This design was run with a modified .lib file in place of the original IHP SG13G2 PDK's. Gate delays, capacitances and power were changed (see the excerpt below), so these are not the results of the original IHP SG13G2. The PDK's .lef, .gds and wire RC files are unchanged.

[src/rtl/rs_pkg.sv]
// Shared constants, FSM state type and GF(256) arithmetic for the RS(255,251) encoder.
package rs_pkg;

    localparam logic [8:0] GF_POLY = 9'h11D;
    localparam int         NPAR    = 4;
    localparam int         RS_N    = 255;
    localparam int         RS_K    = RS_N - NPAR;

    // Generator g(x) = x^4 + G3 x^3 + G2 x^2 + G1 x + G0, roots alpha^1..alpha^4
    localparam logic [7:0] G3 = 8'h1E;
    localparam logic [7:0] G2 = 8'hD8;
    localparam logic [7:0] G1 = 8'hE7;
    localparam logic [7:0] G0 = 8'h74;

    typedef enum logic [1:0] {
        IDLE   = 2'd0,
        DATA   = 2'd1,
        PARITY = 2'd2
    } state_t;

    function automatic logic [7:0] gen_coef(input int i);
        case (i)
            0:       return G0;
            1:       return G1;
            2:       return G2;
            default: return G3;
        endcase
    endfunction

    // Shift-and-add multiply, reducing by the field polynomial on each carry out of bit 7
    function automatic logic [7:0] gf_mul(input logic [7:0] a, input logic [7:0] b);
        logic [7:0] acc;
        logic [7:0] sh;
        acc = 8'h00;
        sh  = a;
        for (int i = 0; i < 8; i++) begin
            if (b[i]) acc = acc ^ sh;
            sh = sh[7] ? ((sh << 1) ^ GF_POLY[7:0]) : (sh << 1);
        end
        return acc;
    endfunction

endpackage

[src/rtl/gf256mul.sv]
// Combinational GF(256) multiplier over poly 0x11D.
module gf256mul
    import rs_pkg::*;
(
    input  logic [7:0] a,
    input  logic [7:0] b,
    output logic [7:0] p
);

    always_comb begin
        p = gf_mul(a, b);
    end

endmodule

[src/rtl/rs255_251_encoder.sv]
// Systematic RS(255,251) encoder: message bytes pass through, then four parity
// bytes from an LFSR divider by g(x) are appended, highest power first.
module rs255_251_encoder
    import rs_pkg::*;
#(
    parameter int MSG_MAX = RS_K
) (
    input  logic       clk,
    input  logic       rst_n,
    input  logic       din_val,
    input  logic       din_sop,
    input  logic       din_eop,
    input  logic [7:0] din,
    output logic       din_rdy,
    output logic       dout_val,
    output logic       dout_sop,
    output logic       dout_eop,
    output logic [7:0] dout,
    output logic       len_err
);

    localparam logic [7:0] MAX_CNT = 8'(MSG_MAX);

    state_t                   state_reg;
    logic [7:0]               count_reg;
    logic [1:0]               pidx_reg;
    logic [NPAR-1:0][7:0]     lfsr_reg;
    logic [NPAR-1:0][7:0]     lfsr_next;
    logic [NPAR-1:0][7:0]     prod;
    logic [7:0]               fb;
    logic [7:0]               count_inc;
    logic                     accept;
    logic                     at_max;

    assign din_rdy   = (state_reg != PARITY);
    assign accept    = din_val && din_rdy;
    assign count_inc = count_reg + 8'd1;
    assign at_max    = (count_inc == MAX_CNT);

    // A sop byte always starts from a cleared divider, even when aborting a frame in DATA
    assign fb = din ^ (din_sop ? 8'h00 : lfsr_reg[NPAR-1]);

    generate
        for (genvar gi = 0; gi < NPAR; gi++) begin : g_tap
            gf256mul u_mul (
                .a (fb),
                .b (gen_coef(gi)),
                .p (prod[gi])
            );
            if (gi == 0) begin : g_low
                assign lfsr_next[gi] = prod[gi];
            end else begin : g_high
                assign lfsr_next[gi] = (din_sop ? 8'h00 : lfsr_reg[gi-1]) ^ prod[gi];
            end
        end
    endgenerate

    always_ff @(posedge clk or negedge rst_n) begin
        if (!rst_n) begin
            state_reg <= IDLE;
            count_reg <= 8'd0;
            pidx_reg  <= 2'd0;
            lfsr_reg  <= '0;
            dout_val  <= 1'b0;
            dout_sop  <= 1'b0;
            dout_eop  <= 1'b0;
            dout      <= 8'h00;
            len_err   <= 1'b0;
        end else begin
            dout_val <= 1'b0;
            dout_sop <= 1'b0;
            dout_eop <= 1'b0;
            len_err  <= 1'b0;
            case (state_reg)
                IDLE, DATA: begin
                    if (accept && din_sop) begin
                        lfsr_reg  <= lfsr_next;
                        count_reg <= 8'd1;
                        dout      <= din;
                        dout_val  <= 1'b1;
                        dout_sop  <= 1'b1;
                        len_err   <= (state_reg == DATA);
                        pidx_reg  <= 2'd0;
                        state_reg <= din_eop ? PARITY : DATA;
                    end else if (accept && state_reg == DATA) begin
                        lfsr_reg  <= lfsr_next;
                        count_reg <= count_inc;
                        dout      <= din;
                        dout_val  <= 1'b1;
                        if (din_eop || at_max) begin
                            state_reg <= PARITY;
                            pidx_reg  <= 2'd0;
                        end
                        // Forced close at the length limit is flagged only if the sender missed eop
                        if (at_max && !din_eop) len_err <= 1'b1;
                    end
                end
                PARITY: begin
                    dout     <= lfsr_reg[NPAR-1];
                    dout_val <= 1'b1;
                    lfsr_reg <= {lfsr_reg[NPAR-2:0], 8'h00};
                    pidx_reg <= pidx_reg + 2'd1;
                    if (pidx_reg == 2'(NPAR-1)) begin
                        dout_eop  <= 1'b1;
                        count_reg <= 8'd0;
                        state_reg <= IDLE;
                    end
                end
                default: state_reg <= IDLE;
            endcase
        end
    end

endmodule
[config.mk]
export PLATFORM = ihp-sg13g2
export DESIGN_NAME = rs255_251_encoder
export DESIGN_NICKNAME = d
export VERILOG_FILES = /design/src/rtl/rs_pkg.sv /design/src/rtl/gf256mul.sv /design/src/rtl/rs255_251_encoder.sv
export SDC_FILE = /design/constraint.sdc
export NUM_CORES = 1
export LEC_CHECK = 0
export BUFFER_PORTS_ARGS = -buffer_cell sg13g2_buf_2
export CORE_UTILIZATION = 50
export DETAILED_ROUTE_END_ITERATION = 16
export GPL_ROUTABILITY_DRIVEN = 0
export LIB_FILES = /design/modified/sg13g2_stdcell_typ_1p20V_25C.lib
export PLACE_DENSITY = 0.66
export SLEW_MARGIN = 20
export SYNTH_ARGS = -nofsm -noshare
export SYNTH_HDL_FRONTEND = slang
export SYNTH_HIERARCHICAL = 1
export SYNTH_SLANG_ARGS = --single-unit
export TNS_END_PERCENT = 1
[constraint.sdc]
create_clock -name clk -period 4.94 [get_ports clk]
set_input_delay 0.988 -clock clk [delete_from_list [all_inputs] [get_ports clk]]
set_output_delay 0.988 -clock clk [all_outputs]
set_load 0.01 [all_outputs]
[ihp-sg13g2_excerpts/config.mk]
# From ihp-sg13g2/config.mk (excerpt)
# A value set with ?= is a default, which the design's own settings replace.
export DONT_USE_CELLS += \
sg13g2_lgcp_1 \
sg13g2_sighold \
sg13g2_slgcp_1 \
sg13g2_dfrbp_2
export MIN_ROUTING_LAYER    ?= Metal2
export MAX_ROUTING_LAYER    ?= Metal5
[ihp-sg13g2_excerpts/tech.lef]
# From ihp-sg13g2/lef/sg13g2_tech.lef (excerpt)
LAYER Metal1
  TYPE ROUTING ;
  DIRECTION HORIZONTAL ;
  PITCH 0.42 ;
  WIDTH 0.16 ;
END Metal1
LAYER Metal2
  TYPE ROUTING ;
  DIRECTION VERTICAL ;
  PITCH 0.48 ;
  WIDTH 0.20 ;
END Metal2
LAYER Metal3
  TYPE ROUTING ;
  DIRECTION HORIZONTAL ;
  PITCH 0.42 ;
  WIDTH 0.20 ;
END Metal3
LAYER Metal4
  TYPE ROUTING ;
  DIRECTION VERTICAL ;
  PITCH 0.48 ;
  WIDTH 0.20 ;
END Metal4
LAYER Metal5
  TYPE ROUTING ;
  DIRECTION HORIZONTAL ;
  PITCH 0.42 ;
  WIDTH 0.20 ;
END Metal5
# From ihp-sg13g2/lef/sg13g2_stdcell.lef (excerpt)
SITE CoreSite
  CLASS CORE ;
  SIZE 0.48 BY 3.78 ;
END CoreSite
[ihp-sg13g2_excerpts/setRC.tcl]
# From ihp-sg13g2/setRC.tcl (excerpt)
# kohm/um and pF/um, for estimates until the routed wires are extracted.
set_layer_rc -layer Metal2 -resistance 2.53519E-03 -capacitance 1.69121E-04
set_layer_rc -layer Metal3 -resistance 1.54329E-03 -capacitance 1.82832E-04
set_layer_rc -layer Metal4 -resistance 6.31424E-04 -capacitance 1.66454E-04
set_layer_rc -layer Metal5 -resistance 6.84051E-04 -capacitance 8.57431E-05
set_wire_rc -signal -resistance 2.07259E-03 -capacitance 1.73072E-04
set_wire_rc -clock -resistance 2.48603E-03 -capacitance 1.44812E-04
[ihp-sg13g2_excerpts/modified/cells.lib]
/* modified .lib (not the original values) */
/* An excerpt, not the whole library; the values are the modified ones that the flow read. It holds,
   for a selection of cell families, the type with the most instances after synthesis (run 1). Some
   cells of the worst setup path after layout (run 1) are included. Delay tables are given for some
   arcs of that path, cut to the rows and columns near its slews and loads. Of an arc's conditions,
   only those that set its delay on the path are kept. The other tables are samples, cut to their
   first index points. Other cells, attributes and tables are omitted. */
/* /design/modified/sg13g2_stdcell_typ_1p20V_25C.lib (modified) */
library (sg13g2_stdcell_typ_1p20V_25C) {
  delay_model : table_lookup;
  capacitive_load_unit (1,pf);
  leakage_power_unit : "1pW";
  time_unit : "1ns";
  voltage_unit : "1V";
  nom_voltage : 1.2;
  power_lut_template (POWER_7x7ds1) {
    variable_1 : input_transition_time;
    variable_2 : total_output_net_capacitance;
  }
  lu_table_template (TIMING_DELAY_7x7ds1) {
    variable_1 : input_net_transition;
    variable_2 : total_output_net_capacitance;
  }
  power_lut_template (passive_POWER_7x1ds1) {
    variable_1 : input_transition_time;
  }
  cell (sg13g2_a21oi_1) {
    area : 9.072;
    cell_leakage_power : 214.072;
    pin (Y) {
      direction : "output";
      function : "!((A1*A2)+B1)";
      max_capacitance : 0.3;
      timing () {
        related_pin : "A2";
        timing_sense : negative_unate;
        timing_type : combinational;
        cell_fall (TIMING_DELAY_7x7ds1) {
          index_1 ("0.0186, 0.0966, 0.174, 0.3294");
          index_2 ("0.001, 0.0234");
          values ( \
            "0.0389165, 0.123036", \
            "0.0645474, 0.156269", \
            "0.0813958, 0.185051", \
            "0.10483, 0.232519" \
          );
        }
      }
    }
    pin (A1) {
      direction : "input";
      capacitance : 0.00256183;
    }
    pin (A2) {
      direction : "input";
      capacitance : 0.00259207;
    }
    pin (B1) {
      direction : "input";
      capacitance : 0.00244655;
    }
  }
  cell (sg13g2_and2_1) {
    area : 9.072;
    cell_leakage_power : 198.158;
    pin (X) {
      direction : "output";
      function : "(A*B)";
      max_capacitance : 0.3;
      timing () {
        related_pin : "A";
        timing_sense : positive_unate;
        timing_type : combinational;
        cell_rise (TIMING_DELAY_7x7ds1) {
          index_1 ("0.0186, 0.0966");
          index_2 ("0.001, 0.0234");
          values ( \
            "0.0543639, 0.110767", \
            "0.0807595, 0.137961" \
          );
        }
      }
    }
    pin (A) {
      direction : "input";
      capacitance : 0.00188149;
    }
    pin (B) {
      direction : "input";
      capacitance : 0.00187673;
    }
  }
  cell (sg13g2_buf_1) {
    area : 7.2576;
    cell_leakage_power : 159.96;
    pin (X) {
      direction : "output";
      function : "A";
      max_capacitance : 0.3;
      timing () {
        related_pin : "A";
        timing_sense : positive_unate;
        timing_type : combinational;
        cell_rise (TIMING_DELAY_7x7ds1) {
          index_1 ("0.0186, 0.0966, 0.174, 0.3294, 0.6408");
          index_2 ("0.0234, 0.039, 0.0648");
          values ( \
            "0.151063, 0.208147, 0.302373", \
            "0.195489, 0.252666, 0.346744", \
            "0.22372, 0.280789, 0.375025", \
            "0.265542, 0.322504, 0.416314", \
            "0.3262, 0.382673, 0.476364" \
          );
        }
      }
    }
    pin (A) {
      direction : "input";
      capacitance : 0.00230866;
    }
  }
  cell (sg13g2_dfrbpq_1) {
    area : 48.9888;
    cell_leakage_power : 1061.87;
    pin (Q) {
      direction : "output";
      function : "IQ";
      max_capacitance : 0.3;
      timing () {
        related_pin : "CLK";
        timing_sense : non_unate;
        timing_type : rising_edge;
        cell_rise (TIMING_DELAY_7x7ds1) {
          index_1 ("0.0186, 0.0966, 0.174");
          index_2 ("0.001, 0.0234, 0.039");
          values ( \
            "0.12036, 0.170598, 0.203951", \
            "0.14929, 0.199971, 0.233413", \
            "0.169055, 0.219643, 0.253077" \
          );
        }
      }
    }
    pin (CLK) {
      direction : "input";
      capacitance : 0.00243732;
      internal_power () {
        rise_power (passive_POWER_7x1ds1) {
          index_1 ("0.0186, 0.0966");
          values ( \
            "0.0187796, 0.0181228" \
          );
        }
      }
    }
    pin (D) {
      direction : "input";
      capacitance : 0.00124927;
    }
    pin (RESET_B) {
      direction : "input";
      capacitance : 0.00447626;
    }
    ff (IQ,IQN) {
      clear : "RESET_B'";
      clocked_on : "CLK";
      next_state : "D";
    }
  }
  cell (sg13g2_inv_1) {
    area : 5.4432;
    cell_leakage_power : 117.186;
    pin (Y) {
      direction : "output";
      function : "!(A)";
      max_capacitance : 0.3;
    }
    pin (A) {
      direction : "input";
      capacitance : 0.0031542;
    }
  }
  cell (sg13g2_inv_4) {
    area : 10.8864;
    pin (Y) {
      direction : "output";
      function : "!(A)";
      max_capacitance : 1.2;
      timing () {
        related_pin : "A";
        timing_sense : negative_unate;
        timing_type : combinational;
        cell_rise (TIMING_DELAY_7x7ds1) {
          index_1 ("0.0186, 0.0966, 0.174, 0.3294");
          index_2 ("0.001, 0.0936, 0.156");
          values ( \
            "0.0230598, 0.116485, 0.176386", \
            "0.0428711, 0.175017, 0.237236", \
            "0.0523998, 0.221269, 0.290966", \
            "0.0634172, 0.292826, 0.380612" \
          );
        }
      }
    }
    pin (A) {
      direction : "input";
      capacitance : 0.0123432;
    }
  }
  cell (sg13g2_mux2_1) {
    area : 18.144;
    cell_leakage_power : 325.167;
    pin (X) {
      direction : "output";
      function : "(!S*A0)+(S*A1)";
      max_capacitance : 0.3;
      timing () {
        related_pin : "A1";
        timing_sense : positive_unate;
        timing_type : combinational;
        cell_fall (TIMING_DELAY_7x7ds1) {
          index_1 ("0.0186, 0.0966, 0.174");
          index_2 ("0.001, 0.0234");
          values ( \
            "0.125122, 0.221581", \
            "0.165991, 0.263724", \
            "0.196982, 0.297456" \
          );
        }
      }
    }
    pin (A0) {
      direction : "input";
      capacitance : 0.00205761;
    }
    pin (A1) {
      direction : "input";
      capacitance : 0.00213461;
    }
    pin (S) {
      direction : "input";
      capacitance : 0.00373723;
    }
  }
  cell (sg13g2_nand2_1) {
    area : 7.2576;
    cell_leakage_power : 108.869;
    pin (Y) {
      direction : "output";
      function : "!(A*B)";
      max_capacitance : 0.3;
      internal_power () {
        related_pin : "B";
        rise_power (POWER_7x7ds1) {
          index_1 ("0.0186, 0.0966, 0.174");
          index_2 ("0.001, 0.0234, 0.039");
          values ( \
            "0.00297313, 0.00319801, 0.00316039", \
            "0.00274062, 0.00299052, 0.00299844", \
            "0.00291794, 0.00289653, 0.00295309" \
          );
        }
      }
    }
    pin (A) {
      direction : "input";
      capacitance : 0.00271277;
    }
    pin (B) {
      direction : "input";
      capacitance : 0.00279943;
    }
  }
  cell (sg13g2_nand3b_1) {
    area : 12.7008;
    pin (Y) {
      direction : "output";
      function : "!(!A_N*B*C)";
      max_capacitance : 0.3;
      timing () {
        related_pin : "C";
        timing_sense : negative_unate;
        timing_type : combinational;
        cell_fall (TIMING_DELAY_7x7ds1) {
          index_1 ("0.0966, 0.174");
          index_2 ("0.001, 0.0234");
          values ( \
            "0.0647685, 0.172483", \
            "0.0774668, 0.192301" \
          );
        }
      }
    }
    pin (A_N) {
      direction : "input";
      capacitance : 0.00208921;
    }
    pin (B) {
      direction : "input";
      capacitance : 0.0027947;
    }
    pin (C) {
      direction : "input";
      capacitance : 0.00281045;
    }
  }
  cell (sg13g2_nor2_1) {
    area : 7.2576;
    cell_leakage_power : 111.117;
    pin (Y) {
      direction : "output";
      function : "!(A+B)";
      max_capacitance : 0.3;
      timing () {
        related_pin : "A";
        timing_sense : negative_unate;
        timing_type : combinational;
        cell_rise (TIMING_DELAY_7x7ds1) {
          index_1 ("0.0186, 0.0966, 0.174");
          index_2 ("0.001, 0.0234");
          values ( \
            "0.0364947, 0.150438", \
            "0.0570812, 0.177515", \
            "0.0682672, 0.201141" \
          );
        }
      }
    }
    pin (A) {
      direction : "input";
      capacitance : 0.00291905;
    }
    pin (B) {
      direction : "input";
      capacitance : 0.0028023;
    }
  }
  cell (sg13g2_o21ai_1) {
    area : 9.072;
    cell_leakage_power : 234.284;
    pin (Y) {
      direction : "output";
      function : "!((A1+A2)*B1)";
      max_capacitance : 0.3;
      timing () {
        related_pin : "B1";
        timing_sense : negative_unate;
        timing_type : combinational;
        when : "(!A1 * A2)";
        cell_rise (TIMING_DELAY_7x7ds1) {
          index_1 ("0.0186, 0.0966, 0.174");
          index_2 ("0.001, 0.0234");
          values ( \
            "0.0283082, 0.112172", \
            "0.0539914, 0.159036", \
            "0.0675133, 0.198126" \
          );
        }
      }
    }
    pin (A1) {
      direction : "input";
      capacitance : 0.00350641;
    }
    pin (A2) {
      direction : "input";
      capacitance : 0.00347422;
    }
    pin (B1) {
      direction : "input";
      capacitance : 0.00333802;
    }
  }
  cell (sg13g2_or2_1) {
    area : 9.072;
    cell_leakage_power : 137.874;
    pin (X) {
      direction : "output";
      function : "(A+B)";
      max_capacitance : 0.3;
      timing () {
        related_pin : "A";
        timing_sense : positive_unate;
        timing_type : combinational;
        cell_rise (TIMING_DELAY_7x7ds1) {
          index_1 ("0.0186, 0.0966, 0.174");
          index_2 ("0.001, 0.0234, 0.039");
          values ( \
            "0.0434024, 0.0942026, 0.127646", \
            "0.0720184, 0.123222, 0.156706", \
            "0.0904727, 0.142345, 0.175798" \
          );
        }
      }
    }
    pin (A) {
      direction : "input";
      capacitance : 0.00219719;
    }
    pin (B) {
      direction : "input";
      capacitance : 0.00204444;
    }
  }
  cell (sg13g2_tiehi) {
    area : 7.2576;
    cell_leakage_power : 88.2605;
    pin (L_HI) {
      direction : "output";
      function : "1";
    }
  }
  cell (sg13g2_xnor2_1) {
    area : 14.5152;
    cell_leakage_power : 282.412;
    pin (Y) {
      direction : "output";
      function : "!(A^B)";
      max_capacitance : 0.3;
      timing () {
        related_pin : "A";
        timing_sense : positive_unate;
        timing_type : combinational;
        when : "B";
        cell_rise (TIMING_DELAY_7x7ds1) {
          index_1 ("0.0186, 0.0966, 0.174");
          index_2 ("0.001, 0.0234");
          values ( \
            "0.0845928, 0.163447", \
            "0.120536, 0.200533", \
            "0.145122, 0.226408" \
          );
        }
      }
      timing () {
        related_pin : "A";
        timing_sense : non_unate;
        timing_type : combinational;
        cell_rise (TIMING_DELAY_7x7ds1) {
          index_1 ("0.0186, 0.0966, 0.174");
          index_2 ("0.001, 0.0234, 0.039");
          values ( \
            "0.0630995, 0.216241, 0.320563", \
            "0.0950478, 0.253556, 0.3583", \
            "0.114895, 0.285786, 0.391434" \
          );
        }
      }
      internal_power () {
        related_pin : "B";
        rise_power (POWER_7x7ds1) {
          index_1 ("0.0186, 0.0966");
          index_2 ("0.001, 0.0234, 0.039");
          values ( \
            "0.00867058, 0.00863454, 0.00843783", \
            "0.00830304, 0.00847488, 0.00843312" \
          );
        }
      }
    }
    pin (A) {
      direction : "input";
      capacitance : 0.00607153;
    }
    pin (B) {
      direction : "input";
      capacitance : 0.00549537;
    }
  }
}
The following results are with the modified .lib, not the original.
Word-level counts from Yosys, hierarchy flattened
Index checks and enable logic that the tools add are counted.

Equality and inequality tests: 8. Bitwise logic cells: 25. Muxes and demuxes: 42. Add/subtract/negate cells: 2. Reduce and logical (&&, ||, !) cells: 13.

Operator list (number): $xor A8 B8 Y8 (18); $mux W8 (9); $mux W32 (2); $pmux W32 S2 (1); $mux W5 (7); $pmux W8 S2 (2); $not A4 Y4 (7); $mux W2 (8); $mux W1 (10); $reduce_and A3 Y1 (3); $add A8 B1 Y8 const B (1); $eq A8 B8 Y1 const B (1); $pmux W2 S2 (2); $ne A3 B3 Y1 const B (2); $eq A2 B2 Y1 const B (2); $logic_and A1 B1 Y1 (4); $ne A2 B2 Y1 const B (2); $add A2 B1 Y2 const B (1); $eq A2 B1 Y1 const B (1); $logic_not A2 Y1 (1); $pmux W1 S2 (1); $reduce_and A2 Y1 (1); $reduce_bool A2 Y1 (1); $reduce_or A2 Y1 (1); 2 further kinds (2).

Register bits: 56. Output and inout bits: 13. Logic and storage cells: 102. Input bits: 13.

Longest topological paths before layout
Gate-level depths: netlist (run 1).

Depth in word-level cells: 21. Depth in mapped cells: 17.

Hierarchy
Netlist (run 1), hierarchy kept.

By module, submodules not included: gf256mul (g_tap[1].u_mul ...) (cells each 178, sequential area each 0.0 um^2, times used 3, area an instance 2019.2 um^2); rs255_251_encoder (cells each 338, sequential area each 2743.4 um^2, times used 1, area an instance 5891.2 um^2); gf256mul (g_tap[0].u_mul) (cells each 205, sequential area each 0.0 um^2, times used 1, area an instance 2244.1 um^2).

Worst setup path after synthesis (run 1)
Ideal clock, no wire load.

Path kind: in2reg. Start point: in din_sop. End point: reg lfsr_reg[14] (netlist bit). Setup slack: 1194 ps. Required time: 4844 ps. Arrival: 3650 ps. Setup time: 96 ps. Stages on the path: 16. Path through: buf_4 > inv_4 > buf_2 > nand2_1 > xnor2_1 > buf_16 > xnor2_1 > xor2_1 > nand2_1 > xor2_1 > xnor2_1 > xnor2_1 > nand3b_1 > o21ai_1 > a21oi_1 > mux2_1.

RTL lines: start, declared (RTL line rs255_251_encoder.sv:11) `input logic din_sop,`; end signal, assigned (RTL line rs255_251_encoder.sv:77) `lfsr_reg <= lfsr_next;`; end signal, assigned (RTL line rs255_251_encoder.sv:86) `lfsr_reg <= lfsr_next;`; end signal, assigned (RTL line rs255_251_encoder.sv:101) `lfsr_reg <= {lfsr_reg[NPAR-2:0], 8'h00};`; end, declared (RTL line rs255_251_encoder.sv:27) `logic [NPAR-1:0][7:0] lfsr_reg;`.

Use of the excerpt's cells after synthesis (run 1)
Instances and area: xnor2_1 (number 280, area of all instances 4064.3 um^2); nand2_1 (number 217, area of all instances 1574.9 um^2); o21ai_1 (number 65, area of all instances 589.7 um^2); a21oi_1 (number 61, area of all instances 553.4 um^2); dfrbpq_1 (number 56, area of all instances 2743.4 um^2); nor2_1 (number 48, area of all instances 348.4 um^2); mux2_1 (number 45, area of all instances 816.5 um^2); inv_1 (number 34, area of all instances 185.1 um^2); buf_1 (number 30, area of all instances 217.7 um^2); nand3b_1 (number 22, area of all instances 279.4 um^2); and2_1 (number 16, area of all instances 145.2 um^2); or2_1 (number 2, area of all instances 18.1 um^2); inv_4 (number 1, area of all instances 10.9 um^2); tiehi (number 1, area of all instances 7.3 um^2); types not in the excerpt (19) (number 199, area of all instances 2638.8 um^2); all cells (number 1077, area of all instances 14192.9 um^2).

Slew, load and delay along the final worst setup path (run 1)
Extracted parasitics: loads include the wires, and delays are computed at the effective capacitance, not at the whole load.

Path kind: in2reg. Arrival at the input port: 0.9880 ns.

Arcs: buf_2 (pins A to X, edge in and out fall to fall, wire delay to the input 0.0000 ns, input transition 0.0000 ns, load 0.0404 pF, arc delay 0.1369 ns, output arrival 1.1249 ns); inv_4 (pins A to Y, edge in and out fall to rise, wire delay to the input 0.0012 ns, input transition 0.0967 ns, load 0.0280 pF, arc delay 0.0811 ns, output arrival 1.2073 ns); buf_1 (pins A to X, edge in and out rise to rise, wire delay to the input 0.0005 ns, input transition 0.0653 ns, load 0.0271 pF, arc delay 0.1910 ns, output arrival 1.3987 ns); buf_2 (pins A to X, edge in and out rise to rise, wire delay to the input 0.0005 ns, input transition 0.1527 ns, load 0.0374 pF, arc delay 0.2203 ns, output arrival 1.6196 ns); nand2_1 (pins A to Y, edge in and out rise to fall, wire delay to the input 0.0005 ns, input transition 0.1142 ns, load 0.0065 pF, arc delay 0.0643 ns, output arrival 1.6844 ns); xnor2_1 (pins B to Y, edge in and out fall to rise, wire delay to the input 0.0001 ns, input transition 0.0475 ns, load 0.0596 pF, arc delay 0.4666 ns, output arrival 2.1510 ns); buf_1 (pins A to X, edge in and out rise to rise, wire delay to the input 0.0007 ns, input transition 0.5869 ns, load 0.0423 pF, arc delay 0.3837 ns, output arrival 2.5354 ns); xnor2_1 (pins B to Y, edge in and out rise to rise, wire delay to the input 0.0007 ns, input transition 0.2351 ns, load 0.0176 pF, arc delay 0.2667 ns, output arrival 2.8028 ns); xnor2_1 (pins B to Y, edge in and out rise to rise, wire delay to the input 0.0001 ns, input transition 0.2331 ns, load 0.0288 pF, arc delay 0.3545 ns, output arrival 3.1575 ns); nand2_1 (pins B to Y, edge in and out rise to fall, wire delay to the input 0.0010 ns, input transition 0.3218 ns, load 0.0070 pF, arc delay 0.1006 ns, output arrival 3.2590 ns); xnor2_1 (pins A to Y, edge in and out fall to rise, wire delay to the input 0.0001 ns, input transition 0.0650 ns, load 0.0075 pF, arc delay 0.1271 ns, output arrival 3.3862 ns); xnor2_1 (pins A to Y, edge in and out rise to rise, wire delay to the input 0.0000 ns, input transition 0.1134 ns, load 0.0069 pF, arc delay 0.1470 ns, output arrival 3.5333 ns); xnor2_1 (pins B to Y, edge in and out rise to rise, wire delay to the input 0.0001 ns, input transition 0.1055 ns, load 0.0101 pF, arc delay 0.1570 ns, output arrival 3.6904 ns); xnor2_1 (pins B to Y, edge in and out rise to rise, wire delay to the input 0.0001 ns, input transition 0.1372 ns, load 0.0136 pF, arc delay 0.1961 ns, output arrival 3.8866 ns); nand3b_1 (pins C to Y, edge in and out rise to fall, wire delay to the input 0.0002 ns, input transition 0.1738 ns, load 0.0044 pF, arc delay 0.0950 ns, output arrival 3.9818 ns); o21ai_1 (pins B1 to Y, edge in and out fall to rise, wire delay to the input 0.0000 ns, input transition 0.0555 ns, load 0.0037 pF, arc delay 0.0519 ns, output arrival 4.0337 ns); a21oi_1 (pins A2 to Y, edge in and out rise to fall, wire delay to the input 0.0000 ns, input transition 0.1028 ns, load 0.0053 pF, arc delay 0.0838 ns, output arrival 4.1175 ns); mux2_1 (pins A1 to X, edge in and out fall to fall, wire delay to the input 0.0001 ns, input transition 0.0639 ns, load 0.0026 pF, arc delay 0.1558 ns, output arrival 4.2734 ns).

Arrival: 4.2735 ns. Required time: 5.0862 ns. Setup slack: 0.8128 ns.

The following results are with the modified .lib, not the original.
==> out/results.txt, run 1 <==
Bufs on Longest Clock Path = 2
Mapped cell area = 14200 µm²
HP Class = flop to flop
Critical path capture point type = flop
Sequential area share after synthesis = 0.193
Avg Synthesized Cell Area = 13.2 µm²
H-tree depth = 3
Outcome = completed
Share of post-route cells with drive strength above 1 = 0.0357
Cells after synthesis = 1077
Post-synthesis compound-gate area fraction = 0.121
Synth area leaders = xnor2_1 (29%), dfrbpq_1 (19%), nand2_1 (11%)
Slew HR = 0.759
Synth warn = 7
Worst path required time = 5.09 ns
Total CTS buffers = 9
Detailed placement HPWL = 21000 µm
Unrepaired setup endpoints after global routing = false
Fillers = 1687
GRT Util Overall = 0.0853
Die width = 203 µm
Max Cap Viol = 0
Clk_skew = 0.00371 ns
Post CTS Setup Buffer Count = 0
1st-iter DRT viols = 324
CTS tree = done
Largest net degree at the start of global routing = 11
CTS Hold Buffers Added = 0
Min Tclk post-route = 4.13 ns
Post_cts resized = 0
Tap cell count = 0
Multiplexer share of the synthesized area = 0.0575
Initial Util = 0.508
Layout area overhead = 7.54%
Startpoint types = input port
Die height = 203 µm
Synth area leader = xnor2_1
Initial antenna violation count = 0
Synthesis-stage register bit count = 56
GRT overflow = 0
Clock sink count = 56
DR vias = 6873
Worst-skew pair later-pin latency = 0.24 ns
Simple-Gate Fraction of Synth Area = 0.210
NumNets Final = 1275
Final hold vios = 0
Die ar. = 41400 µm²
Ys flop type = dfrbpq_1
Max reg flops = 32
Final Cycle Share = 0.835
DR pass1 iterations = 4
Fmax = 242 MHz
Slew @ Worst Pin = 0.605 ns
Largest family of logic cells by synthesized area = XOR/XNOR gates
Final wirelength = 26100 µm
Cell row count = 44
Worst-path maximum fanout = 8
# IOs = 26
Clock slew at reported path FFs = 0.04 ns
Wirelength per Cell = 20.7 µm
Post-synth cell types = 33
Setup_tns = 0 ns
Final setup fails = 0
WP data arrival = 4.27 ns
Drt drc = 0
Xor/xnor share of the synthesized area = 0.334
Pins Over Slew Limit = 0
Number of diodes = 0
Global-route wire length before repair = 42600 µm
Vias in the first global route = 6902
DRT antenna net count = 0
Drt via density = 5.45
Port Buffer Count = 25
Root Buffer Master = buf_8
Critical path type = input port to flop
Synth top area share = 0.286
Reg2reg setup slack = 2.06 ns
Pins over their fanout limit = 0
Core area = 27900 µm²
[cell type report]
| cell class | count | area [µm²] | share of cell area |
|---|---|---|---|
| Timing Repair Buffer | 103 | 804 | 0.0527 |
| Clock buffer | 9 | 212 | 0.0139 |
| Multi-Input combinational cell | 916 | 10300 | 0.672 |
| Inverter | 37 | 232 | 0.0152 |
| Sequential cell | 56 | 2740 | 0.180 |
| Tie cell | 139 | 1010 | 0.0661 |
[kinds of logic after synthesis]
group           count (synthesis)
simple gates                  371
xor+xnor                      327
compound gates                173
buf+inv                       103
flops                          56
mux                            45
other cells                     2
[synth_stat cells, types with 2 or more instances]
cell type	count
a22oi_1	30
o21ai_1	65
nor2b_1	14
dfrbpq_1	56
nand3b_1	22
nor2_1	48
buf_2	21
buf_4	2
and2_1	16
a221oi_1	16
inv_1	34
a21oi_1	61
mux2_1	45
nand2b_1	21
nand3_1	15
buf_1	30
buf_8	4
or2_1	2
xnor2_1	280
inv_8	2
nor3_1	9
nor4_1	2
nand2_1	217
nand4_1	2
buf_16	9
xor2_1	47
[stage by stage]
stage                     std cells   util  hold slack (ns)  cell area, µm²  setup slack (ns)
after global placement         1251  0.539            0.218           15100             0.555
after CTS                      1260  0.546            0.229           15300             0.745
after detailed placement       1251  0.539            0.221           15100             0.518
final                          1260  0.546            0.229           15300             0.813
after floorplan                1214      -            0.201           15200              1.19
after global routing           1260  0.546            0.240           15300             0.413
[worst max-delay path: stages]
cell	delay, ns
buf_2	0.14
inv_4	0.08
buf_1	0.19
buf_2	0.22
nand2_1	0.06
xnor2_1	0.47
buf_1	0.38
xnor2_1	0.27
xnor2_1	0.35
nand2_1	0.10
xnor2_1	0.13
xnor2_1	0.15
xnor2_1	0.16
xnor2_1	0.20
nand3b_1	0.09
o21ai_1	0.05
a21oi_1	0.08
mux2_1	0.16
[per-layer routing]
| metal | share of wire | global-route usage | routed length, µm | up-vias |
|---|---|---|---|---|
| Metal3 | 0.43 | 0.130 | 11200 | 99 |
| Metal5 | 0 | 0 | 0 | - |
| Metal2 | 0.54 | 0.220 | 14200 | 2999 |
| Metal4 | 0.027 | 0.00129 | 708 | 0 |
| Metal1 | - | - | - | 3775 |
[cells in the final DEF, fill, tap and decap left out, types with 2 or more instances in the layout]
cell type	synthesis	final
and2_1	16	16
nor2b_1	14	14
nor3_1	9	9
nand3b_1	22	22
dfrbpq_1	56	56
buf_1	30	72
o21ai_1	65	65
buf_8	4	9
a22oi_1	30	30
a21oi_1	61	61
tiehi	1	73
tielo	1	66
buf_2	21	31
nand4_1	2	2
inv_1	34	34
nand2_1	217	217
or2_1	2	2
inv_8	2	2
nand2b_1	21	21
nand3_1	15	15
nor2_1	48	48
nor4_1	2	2
mux2_1	45	45
a221oi_1	16	16
xor2_1	47	47
xnor2_1	280	280
[worst paths after layout]
check | start | end | cells past startpoint
worst max-delay path | din_sop | lfsr_reg[12] | 18
worst min-delay path | pidx_reg[1] | dout_eop | 2
worst max register to register | lfsr_reg[30] | lfsr_reg[12] | 14
worst min register to register | pidx_reg[1] | dout_eop | 2
max in group asynchronous | rst_n | lfsr_reg[19] | 4
min in group asynchronous | rst_n | dout_sop | 1
Power of run 1 is left out: the tool's default activity adds up to more than one toggle a clock period on the data nets, which glitch-free logic cannot reach.
==> inputs of run 2 (changes only) <==
PLACE_DENSITY = 0.69   (was 0.66)
clock period = 3.6 ns   (was 4.94 ns; I/O delays follow)
The following results are with the modified .lib, not the original.
==> run 2 against run 1 <==
  * Non-clock buffer count up 17
  * Cell count up 1.3%
  * Largest cell class unchanged
  * Global-route usage down 0.12 points
  * Critical path depth down 3
  * Register-to-register slack worse by 1.1 ns
  * Sequential share of layout area down 0.23 points
  * Count of clock-buffer cells in the layout unchanged
  * Sequential cell count unchanged
  * Worst setup slack worse by 0.43 ns
  * Critical endpoint is now lfsr_reg[20]
  * Utilization up 0.72 points
  * Die area unchanged
==> out/results.txt, run 2 (synthesis results as in run 1) <==
Worst path required time = 3.75 ns (was 5.09 ns)
Setup_tns = 0 ns (unchanged)
Min Tclk post-route = 3.22 ns
Core area = 27900 µm² (unchanged)
Initial antenna violation count = 0 (unchanged)
Layout area overhead = 8.96% (was 7.54%)
H-tree depth = 3 (unchanged)
Global-route wire length before repair = 42500 µm (was 42600 µm)
Final Cycle Share = 0.894
Worst-path maximum fanout = 8 (unchanged)
Die height = 203 µm (unchanged)
Pins over their fanout limit = 0 (unchanged)
Final hold vios = 0 (unchanged)
Slew @ Worst Pin = 0.621 ns (was 0.605 ns)
Critical path cell sequence = buf_2 > inv_4 > buf_1 > nand2_1 > xnor2_1 > xnor2_1 > xnor2_1 > nand2_1 > a221oi_1 > xnor2_1 > xnor2_1 > nand3b_1 > o21ai_1 > a21oi_1 > mux2_1 (was buf_2 > inv_4 > buf_1 > buf_2 > nand2_1 > xnor2_1 > buf_1 > xnor2_1 > xnor2_1 > nand2_1 > xnor2_1 > xnor2_1 > xnor2_1 > xnor2_1 > nand3b_1 > o21ai_1 > a21oi_1 > mux2_1)
Vias in the first global route = 7044 (was 6902)
Slowest CP cell = xnor2_1 (unchanged)
WHS Path Cells = 1 (was 2)
Max Cap Viol = 0 (unchanged)
GRT Util Overall = 0.0841 (was 0.0853)
Worst-case reg-to-reg path depth = 14 (unchanged)
Drt drc = 0 (unchanged)
Die ar. = 41400 µm² (unchanged)
Drt via density = 5.46 (was 5.45)
Final wirelength = 25800 µm (was 26100 µm)
Number of diodes = 0 (unchanged)
Critical path type = input port to flop (unchanged)
Slew HR = 0.752 (was 0.759)
Register area = 2740 µm² (unchanged)
Most frequent cells in the layout = xnor2_1 (280), nand2_1 (217), buf_1 (76) (was xnor2_1 (280), nand2_1 (217), tiehi (73))
CTS Hold Buffers Added = 0 (unchanged)
WHS = 0.228 ns (was 0.229 ns)
Placed cells = 1268 (was 1251)
Root Buffer Master = buf_8 (unchanged)
DRT antenna net count = 0 (unchanged)
Wirelength per Cell = 20.2 µm (was 20.7 µm)
Critical path capture point type = flop (unchanged)
Outcome = completed (unchanged)
Top cell by count, worst path = xnor2_1 (unchanged)
Max reg flops = 32 (unchanged)
Clock sink count = 56 (unchanged)
Fmax = 311 MHz
DR pass1 iterations = 4 (unchanged)
Tap cell count = 0 (unchanged)
Die width = 203 µm (unchanged)
1st-iter DRT viols = 341 (was 324)
Place WS = 0.141 ns (was 0.518 ns)
Clock slew at reported path FFs = 0.04 ns (about the same)
Fillers = 1658 (was 1687)
CTS tree = done (unchanged)
Initial Util = 0.508 (unchanged)
Area of the multi-input gates = 10300 µm² (unchanged)
GRT overflow = 0 (unchanged)
Reg2reg setup slack = 0.94 ns (was 2.06 ns)
Most common cell after layout, fill and taps aside = xnor2_1 (unchanged)
Unrepaired setup endpoints after global routing = false (unchanged)
Clk_skew = 0.00298 ns (was 0.00371 ns)
NumNets Final = 1292 (was 1275)
Non-filler cells in the finished layout = 1277 (was 1260)
WP data arrival = 3.37 ns (was 4.27 ns)
Cell row count = 44 (unchanged)
Port Buffer Count = 25 (unchanged)
Share of post-route cells with drive strength above 1 = 0.0454 (was 0.0357)
Largest net degree at the start of global routing = 11 (unchanged)
Post CTS Setup Buffer Count = 0 (unchanged)
DR vias = 6976 (was 6873)
Pins Over Slew Limit = 0 (unchanged)
HP Class = flop to flop (unchanged)
Worst-skew pair later-pin latency = 0.24 ns (about the same)
Post_cts resized = 0 (unchanged)
Total CTS buffers = 9 (unchanged)
Detailed placement HPWL = 20600 µm (was 21000 µm)
Final setup fails = 0 (unchanged)
Worst setup margin = 0.381 ns (was 0.813 ns)
Startpoint types = input port (unchanged)
# IOs = 26 (unchanged)
Bufs on Longest Clock Path = 2 (unchanged)
CP peak stage delay = 0.51 ns (was 0.47 ns)
[run 2: routing by layer]
metal   vias up  wire (µm)  share of wire  global-route usage
Metal4        0        864          0.033             0.00226
Metal5        -          0              0                   0
Metal2     3051      14000           0.54               0.215
Metal3      119      10900           0.42               0.129
Metal1     3806          -              -                   -
[run 2: worst paths after layout]
| path | start | to |
|---|---|---|
| max | din_sop | lfsr_reg[20] |
| min | state_reg[1] | state_reg[0] |
| max reg2reg | lfsr_reg[29] | lfsr_reg[10] |
| min reg2reg | state_reg[1] | state_reg[0] |
| max in group asynchronous | rst_n | lfsr_reg[0] |
| min in group asynchronous | rst_n | dout_sop |
[run 2: stage by stage]
step	cell area, µm²	util
6_report	15500	0.554
5_1_grt	15500	0.554
4_1_cts	15500	0.554
3_5_place_dp	15300	0.546
3_3_place_gp	15300	0.546
2_1_floorplan	15200	-
[run 2: area by class of cell]
cell class              instances  share of cell area
flip-flops and latches         56               0.177
clock buffers                   9              0.0137
inverters                      37              0.0150
repair buffers                120              0.0650
multi-input cells             916               0.664
tie cells                     139              0.0652
[run 2: worst max-delay path, delay by kind of cell]
kind / cells / cell delay (ns)
XOR/XNOR: 5 / 1.52
buffers and inverters: 3 / 0.42
AO/OA/AOI/OAI: 3 / 0.30
AND/OR/NAND/NOR: 3 / 0.24
multiplexers: 1 / 0.15
Power of run 2 is left out for the same reason.
